===== src/rtl/serial_operand_driver.sv =====
// serial_operand_driver
// Host-side end of the bit-serial operand interface. Operands A/B are shifted
// MSB-first onto two lanes. The 32-bit result is then read back through two
// byte-select passes, or one pass when the result fits in 8 bits.
// The DUT register is re-shifted with the same operands before the second pass
// because it does not hold its contents between passes.
module serial_operand_driver #(
    parameter int WIDTH    = 6,
    parameter int OUT_BITS = 2 * WIDTH
) (
    input  logic             i_clk,
    input  logic             i_reset,
    input  logic             i_op_valid,
    output logic             o_op_ready,
    input  logic [WIDTH-1:0] i_op_a,
    input  logic [WIDTH-1:0] i_op_b,
    output logic             o_res_valid,
    input  logic             i_res_ready,
    output logic [31:0]      o_res_data,
    output logic             o_lane_a,
    output logic             o_lane_b,
    output logic             o_lane_c,
    output logic             o_sel,
    input  logic [7:0]       i_dut_uo,
    input  logic [7:0]       i_dut_uio
);

    localparam int            CW       = (WIDTH > 1) ? $clog2(WIDTH) : 1;
    localparam logic [CW-1:0] CNT_LOAD = CW'(WIDTH - 1);
    localparam logic          ONE_PASS = (OUT_BITS <= 8);

    // Mask that keeps only result bits below the given count.
    function automatic logic [31:0] result_mask(input int bits);
        logic [31:0] m;
        m = 32'd0;
        for (int i = 0; i < 32; i++) begin
            if (i < bits) begin
                m[i] = 1'b1;
            end else begin
                m[i] = 1'b0;
            end
        end
        return m;
    endfunction

    localparam logic [31:0] RES_MASK = result_mask(OUT_BITS);

    typedef enum logic [2:0] {
        S_IDLE   = 3'd0,
        S_SHIFT1 = 3'd1,
        S_CAP1   = 3'd2,
        S_SHIFT2 = 3'd3,
        S_CAP2   = 3'd4,
        S_DONE   = 3'd5
    } state_t;

    state_t            r_state;
    state_t            w_state_next;
    logic [CW-1:0]     r_cnt;
    logic [CW-1:0]     w_cnt_next;
    logic [CW-1:0]     w_bit_idx;
    logic [WIDTH-1:0]  r_a;
    logic [WIDTH-1:0]  r_b;
    logic [WIDTH-1:0]  w_a_next;
    logic [WIDTH-1:0]  w_b_next;
    logic              r_lane_a;
    logic              r_lane_b;
    logic              w_lane_a_next;
    logic              w_lane_b_next;
    logic              r_sel;
    logic              w_sel_next;
    logic [31:0]       r_res_data;
    logic [31:0]       w_res_next;
    logic              r_res_valid;
    logic              w_valid_next;
    logic              r_op_ready;
    logic              w_ready_next;

    // The next bit to drive sits one below the current down-counter value.
    assign w_bit_idx = r_cnt - CW'(1);

    // Next-state and next-value logic for the whole transfer sequence.
    always_comb begin
        w_state_next  = r_state;
        w_cnt_next    = r_cnt;
        w_a_next      = r_a;
        w_b_next      = r_b;
        w_lane_a_next = 1'b0;
        w_lane_b_next = 1'b0;
        w_sel_next    = r_sel;
        w_res_next    = r_res_data;
        w_valid_next  = r_res_valid;
        case (r_state)
            S_IDLE: begin
                if (i_op_valid) begin
                    w_state_next  = S_SHIFT1;
                    w_a_next      = i_op_a;
                    w_b_next      = i_op_b;
                    w_lane_a_next = i_op_a[WIDTH-1];
                    w_lane_b_next = i_op_b[WIDTH-1];
                    w_sel_next    = 1'b1;
                    w_cnt_next    = CNT_LOAD;
                end else begin
                    w_state_next = S_IDLE;
                end
            end
            S_SHIFT1, S_SHIFT2: begin
                if (r_cnt == {CW{1'b0}}) begin
                    // Bit 0 has just been shifted; lanes fall to 0 for the capture cycle.
                    w_state_next = (r_state == S_SHIFT1) ? S_CAP1 : S_CAP2;
                end else begin
                    w_lane_a_next = r_a[w_bit_idx];
                    w_lane_b_next = r_b[w_bit_idx];
                    w_cnt_next    = w_bit_idx;
                end
            end
            S_CAP1: begin
                w_res_next[7:0]   = i_dut_uo;
                w_res_next[23:16] = i_dut_uio;
                if (ONE_PASS) begin
                    w_res_next[31:8] = 24'd0;
                    w_state_next     = S_DONE;
                    w_valid_next     = 1'b1;
                end else begin
                    // Re-shift the same operands with the high-byte select.
                    w_state_next  = S_SHIFT2;
                    w_lane_a_next = r_a[WIDTH-1];
                    w_lane_b_next = r_b[WIDTH-1];
                    w_sel_next    = 1'b0;
                    w_cnt_next    = CNT_LOAD;
                end
            end
            S_CAP2: begin
                w_res_next[15:8]  = i_dut_uo;
                w_res_next[31:24] = i_dut_uio;
                w_state_next      = S_DONE;
                w_valid_next      = 1'b1;
            end
            S_DONE: begin
                if (i_res_ready) begin
                    w_state_next = S_IDLE;
                    w_valid_next = 1'b0;
                end else begin
                    w_state_next = S_DONE;
                end
            end
            default: begin
                w_state_next = S_IDLE;
                w_valid_next = 1'b0;
            end
        endcase
        w_ready_next = (w_state_next == S_IDLE);
    end

    // State register.
    always_ff @(posedge i_clk or posedge i_reset) begin
        if (i_reset) begin
            r_state <= S_IDLE;
        end else begin
            r_state <= w_state_next;
        end
    end

    // Datapath and output registers; the result is always kept masked.
    always_ff @(posedge i_clk or posedge i_reset) begin
        if (i_reset) begin
            r_cnt       <= {CW{1'b0}};
            r_a         <= {WIDTH{1'b0}};
            r_b         <= {WIDTH{1'b0}};
            r_lane_a    <= 1'b0;
            r_lane_b    <= 1'b0;
            r_sel       <= 1'b1;
            r_res_data  <= 32'd0;
            r_res_valid <= 1'b0;
            r_op_ready  <= 1'b1;
        end else begin
            r_cnt       <= w_cnt_next;
            r_a         <= w_a_next;
            r_b         <= w_b_next;
            r_lane_a    <= w_lane_a_next;
            r_lane_b    <= w_lane_b_next;
            r_sel       <= w_sel_next;
            r_res_data  <= w_res_next & RES_MASK;
            r_res_valid <= w_valid_next;
            r_op_ready  <= w_ready_next;
        end
    end

    assign o_op_ready  = r_op_ready;
    assign o_res_valid = r_res_valid;
    assign o_res_data  = r_res_data;
    assign o_lane_a    = r_lane_a;
    assign o_lane_b    = r_lane_b;
    assign o_lane_c    = 1'b0;
    assign o_sel       = r_sel;

endmodule


===== config.mk =====
export PLATFORM = ihp-sg13g2
export DESIGN_NAME = serial_operand_driver
export DESIGN_NICKNAME = d
export VERILOG_FILES = /design/src/rtl/serial_operand_driver.sv
export SDC_FILE = /design/constraint.sdc
export NUM_CORES = 1
export LEC_CHECK = 0
export BUFFER_PORTS_ARGS = -buffer_cell sg13g2_buf_4
export CORE_ASPECT_RATIO = 0.5
export CORE_MARGIN = 20
export CORE_UTILIZATION = 40
export CTS_BUF_LIST = sg13g2_buf_8
export CTS_CLUSTER_DIAMETER = 120
export DETAILED_ROUTE_END_ITERATION = 16
export GPL_TIMING_DRIVEN = 0
export PLACE_DENSITY = 0.67
export SYNTH_ARGS = -nofsm -noshare
export SYNTH_HDL_FRONTEND = slang
export SYNTH_SLANG_ARGS = --single-unit

===== constraint.sdc =====
create_clock -name i_clk -period 2.1 [get_ports i_clk]
set_input_delay 0.315 -clock i_clk [delete_from_list [all_inputs] [get_ports i_clk]]
set_output_delay 0.315 -clock i_clk [all_outputs]
set_load 0.02 [all_outputs]

# [After elaboration in Yosys (flattened, before gate mapping)]
# Index checks and enable logic that the tools add are counted.
[totals] inputBits=32 reg_bits=35
[op_classes] bitwise=1 add_sub_neg=1 mux=22 n_lt_le_gt_ge=1 n_eq_ne=8 n_reduce_logical=11
[op_table] operator="3-bit 2-to-1 mux" count=5
[op_table] operator="3-bit case mux with 5 select lines" count=1
[op_table] operator="3-bit zero test" count=3
[op_table] operator="1-bit 2-to-1 mux" count=9
[op_table] operator="1-bit case mux with 3 select lines" count=3
[op_table] operator="3-bit case mux with 3 select lines" count=1
[op_table] operator="1-bit binary-select mux with 3-bit select" count=2
[op_table] operator="3-bit by 2-bit == test with 1-bit output, second input constant" count=2
[op_table] operator="3-bit == test, second input constant" count=2
[op_table] operator="2-bit inequality test, second input constant" count=3
[op_table] operator="2-bit AND reduction" count=3
[op_table] operator="3-bit by 4-bit < comparator with 1-bit output, second input constant" count=1
[op_table] operator="4-bit OR reduction" count=1
[op_table] operator="3-bit by 1-bit == test with 1-bit output, second input constant" count=1
[op_table] operator="3-bit AND reduction" count=1
[op_table] operator="3-bit nonzero test" count=1
[op_table] operator="3-bit by 1-bit subtractor with 3-bit output, second input constant" count=1
[op_table] operator="1-bit case mux with 2 select lines" count=1
[op_table] operator="2-bit nonzero test" count=1
[op_table] operator="2-bit OR reduction" count=1
[op_table] operator="1-bit inverter" count=1

# [Logic depth before layout (Yosys ltp)]
[depth] ltp_word=5 ltp_mapped=6

# [Worst setup path after synthesis]
# Ideal clock, no wire load.
[synth_path] path_kind="register to register" startpoint="register r_cnt[1]" endpoint="register r_state[1]" t_arrival_ns=0.704 stages_incl_launch_ff=6 path_slack_ns=1.275 setup_ns=0.121 period_less_slack_ns=0.825 path_cell_list="dfrbpq_1 > buf_16 > or2_1 > or3_2 > xor2_1 > nor2_1"
[synth_via] elab_chain_cells=3
[synth_rtl] element="from (decl)" line_no="59" source="logic [CW-1:0] r_cnt;"
[synth_rtl] element="from (signal assigned)" line_no="167" source="r_cnt <= {CW{1'b0}};"
[synth_rtl] element="from (signal assigned)" line_no="177" source="r_cnt <= w_cnt_next;"
[synth_rtl] element="3-bit zero test" line_no="108" source="if (r_cnt == {CW{1'b0}}) begin"
[synth_rtl] element="3-bit 2-to-1 mux" line_no="108"
[synth_rtl] element="3-bit case mux with 5 select lines" line_no="93" source="case (r_state)"
[synth_rtl] element="via w_state_next[1]" line_no="58" source="state_t w_state_next;"
[synth_rtl] element="to (signal assigned)" line_no="160" source="r_state <= w_state_next;"
[synth_rtl] element="to (decl)" line_no="57" source="state_t r_state;"
# The timed path passes the listed nets, and every way through them passes these cells.
# A chain may end at the register's enable or synchronous reset.

# [Final worst setup path]
[layout_path] startpoint="register r_state[0]" endpoint="register r_b[0]"
[layout_via] elab_chain_cells=2
[layout_rtl] element="3-bit zero test" line_no="93"
[layout_rtl] element="2-bit AND reduction (no source line)"
[layout_rtl] element="to (signal assigned)" line_no="169" source="r_b <= {WIDTH{1'b0}};"
[layout_rtl] element="to (signal assigned)" line_no="179" source="r_b <= w_b_next;"
[layout_rtl] element="to (decl)" line_no="63" source="logic [WIDTH-1:0] r_b;"
# Every way passes these cells.

==> metrics <==
clock group share of total power=17.3%; CP Data Required Time=2.15 ns; unrepaired setup endpoints after global routing=false; actual slew at the worst max-slew pin=0.238 ns; Initial Utilization=44.0%; Compound-Gate Fraction of Synth Area=5.29%; Net Sw Power=0.686 mW; Yosys cell types=27; DRT antenna net count=0; via count=1219; total design power=2.88 mW; Root Buffer=buf_8; pre-CTS WS=0.901 ns; H-tree depth=3; drt pass-1 iters=4; Flop pwr share=50.4%; non-filler cells, final=243; Metal3 wire length=2950 µm; yosys warns=1; Period minus WS final=1.14 ns; final wirelength=5610 µm; Peak Freq=0.877 GHz; WL Metal4=31 µm; slew margin rel.=90.5%; post-route clock period utilization=54.3%; CP endpoint kind=register; Mapped Area=3090 µm²; Reg clk slew, reported paths=0.03 ns; Rows=15; die area=16800 µm²; maximum clock path buffer count=2; pins over their fanout limit=0; ratio of cells with drive above 1 in the final layout=25.5%; Area Overhead vs Synth=34.3%; port bufs=40; number of global-route vias before repair=1387; largest family of logic cells by synthesized area=multiplexers; leak pwr=215 nW; DP HPWL=4590 µm; CTS tree=built; Antenna diodes=0; setup TNS=0 ns; clk_skew=0.00186 ns; # Taps=0; sequential share of the synthesized area=55.6%; drt wl/cell=23.1 µm; # clock sinks=35; Placer Congestion=0.555; first-pass GRT wire length=9030 µm; Combinational Power Share=32.2%; Final WS setup=0.960 ns; Gate Count Post-Synth=156; Die Ht=102 µm; worst path arrival time=1.19 ns; syn_area_per_cell=19.8 µm²; post-CTS setup buffer count=0; Die X=164 µm; multiplexer share of the synthesized area=15.4%; Int Power=2.19 mW; Hold WS=0.288 ns; crit start category=register; initial DRC count=56; CTS buffer count=9; # DRC=0; gr usage total=4.88%; Switching Fraction=23.8%; power density cells=695 nW/µm²; status=finished, final reports clean; Max VDD drop=8840 µV; simple-gate share of the synthesized area=12.7%; CP Max Fanout=8; core area=7020 µm²; largest net degree at the start of global routing=9; Hold Buf Count CTS=0; wire length on Metal2=2630 µm; Final setup violation count=0; vias per cell=5.02; Max-cap violations=0; IO Pins=70; min-delay worst type=register to register; initial antenna violation count=0; Resize count post-CTS=0; placed cell count=229; fin nets=272; synthesized flop and latch total=35; total gr overflow=0; CP Class=register to register; Slew Viols, Final=0; xor and xnor fraction of the mapped netlist area=0.470%; Worst-Skew Late Latency=0.17 ns; final hold viol count=0
-- per-layer routing --
layer	up-vias	global-route usage, %	part of all wire, %
Metal4	0	0	0.55
Metal3	6	8.92	53
Metal5	-	0	0
Metal2	533	10.7	47
Metal1	680	-	-
-- cell type report --
class,instances,area [µm²]
fillers,356,2880
multi-input cells,86,1050
repair buffers,53,675
clock buffers,9,212
inverters,5,27.2
flip-flops and latches,35,1710
tie cells,21,152
clock inverters,5,27.2
plain buffers,29,292
-- layout by cell type, fill, tap and decap left out, drive strengths merged, types with 3 or more instances in the layout --
cell     n
inv     10
a21oi    6
a22oi    5
or3      4
nor2     5
mux2    26
nand2    9
buf     91
nor2b    6
nand2b   8
o21ai    6
tielo   21
nand3b   3
dfrbpq  35
nand3    3
-- cells by family (layout without fill, tap and decap cells) --
family,Yosys count,count (layout)
simple gates,42,42
flops,35,35
buf+inv,34,101
mux,26,26
compound gates,17,17
other cells,1,21
xor+xnor,1,1
-- power groups by stage --
stage	sequential (mW)	clock, mW	combinational, mW
CTS	1.46	0.513	0.935
global route	1.48	0.548	1.01
finish	1.45	0.500	0.928
detailed placement	1.46	0	0.928
floorplan	1.51	0	0.542
global placement	1.46	0	0.898
-- final timing paths --
| path | to | depth (start not counted) | start | slack [ns] |
|---|---|---|---|---|
| setup / recovery | r_b[0]$_DFFE_PP0P_ | 6 | r_state[0]$_DFF_PP0_ | 0.96 |
| hold / removal | o_sel$_DFFE_PP1P_ | 2 | o_sel$_DFFE_PP1P_ | 0.29 |
| setup reg to reg | r_b[0]$_DFFE_PP0P_ | 6 | r_state[0]$_DFF_PP0_ | 0.96 |
| hold reg to reg | o_sel$_DFFE_PP1P_ | 2 | o_sel$_DFFE_PP1P_ | 0.29 |
| max in group asynchronous | r_cnt[2]$_DFFE_PP0P_ | 5 | i_reset | 1.11 |
| min in group asynchronous | o_res_data[4]$_DFFE_PP0P_ | 4 | i_reset | 0.58 |
-- sequential cells by signal (all words and copies together) (netlist names) --
signal / cells
o_lane_a: 1
o_lane_b: 1
o_op_ready: 1
o_res_data: 12
o_res_valid: 1
o_sel: 1
r_a: 6
r_b: 6
r_cnt: 3
r_state: 3
-- metrics by stage --
step / instance area (µm²) / util [%]
6_report: 4150 / 59.0
5_1_grt: 4150 / 59.0
4_1_cts: 4150 / 59.0
3_5_place_dp: 3910 / 55.6
3_3_place_gp: 3810 / 54.3
2_1_floorplan: 3230 / -
-- synth_stat cells, drive strengths merged --
master / instances / area, µm²
xor2: 1 / 14.5
a22oi: 5 / 54.2
nand3: 3 / 27.2
tielo: 1 / 7.26
dfrbpq: 35 / 1710
and2: 2 / 18.1
buf: 29 / 292
nor2b: 6 / 58.1
inv: 5 / 27.2
or3: 4 / 52.6
nor4: 1 / 10.9
a21oi: 6 / 54.4
nand3b: 3 / 38.1
o21ai: 6 / 54.4
nor2: 5 / 39.9
nand2: 9 / 65.3
mux2: 26 / 475
or2: 1 / 9.07
nand2b: 8 / 72.6
-- worst max-delay path: stages (launching register included) --
cell      delay (ns)
dfrbpq_1        0.23
nor2_2          0.10
nand3b_1        0.12
buf_2           0.13
buf_8           0.09
buf_1           0.17
mux2_1          0.17
No activity file was read; power rests on OpenSTA's default activity.
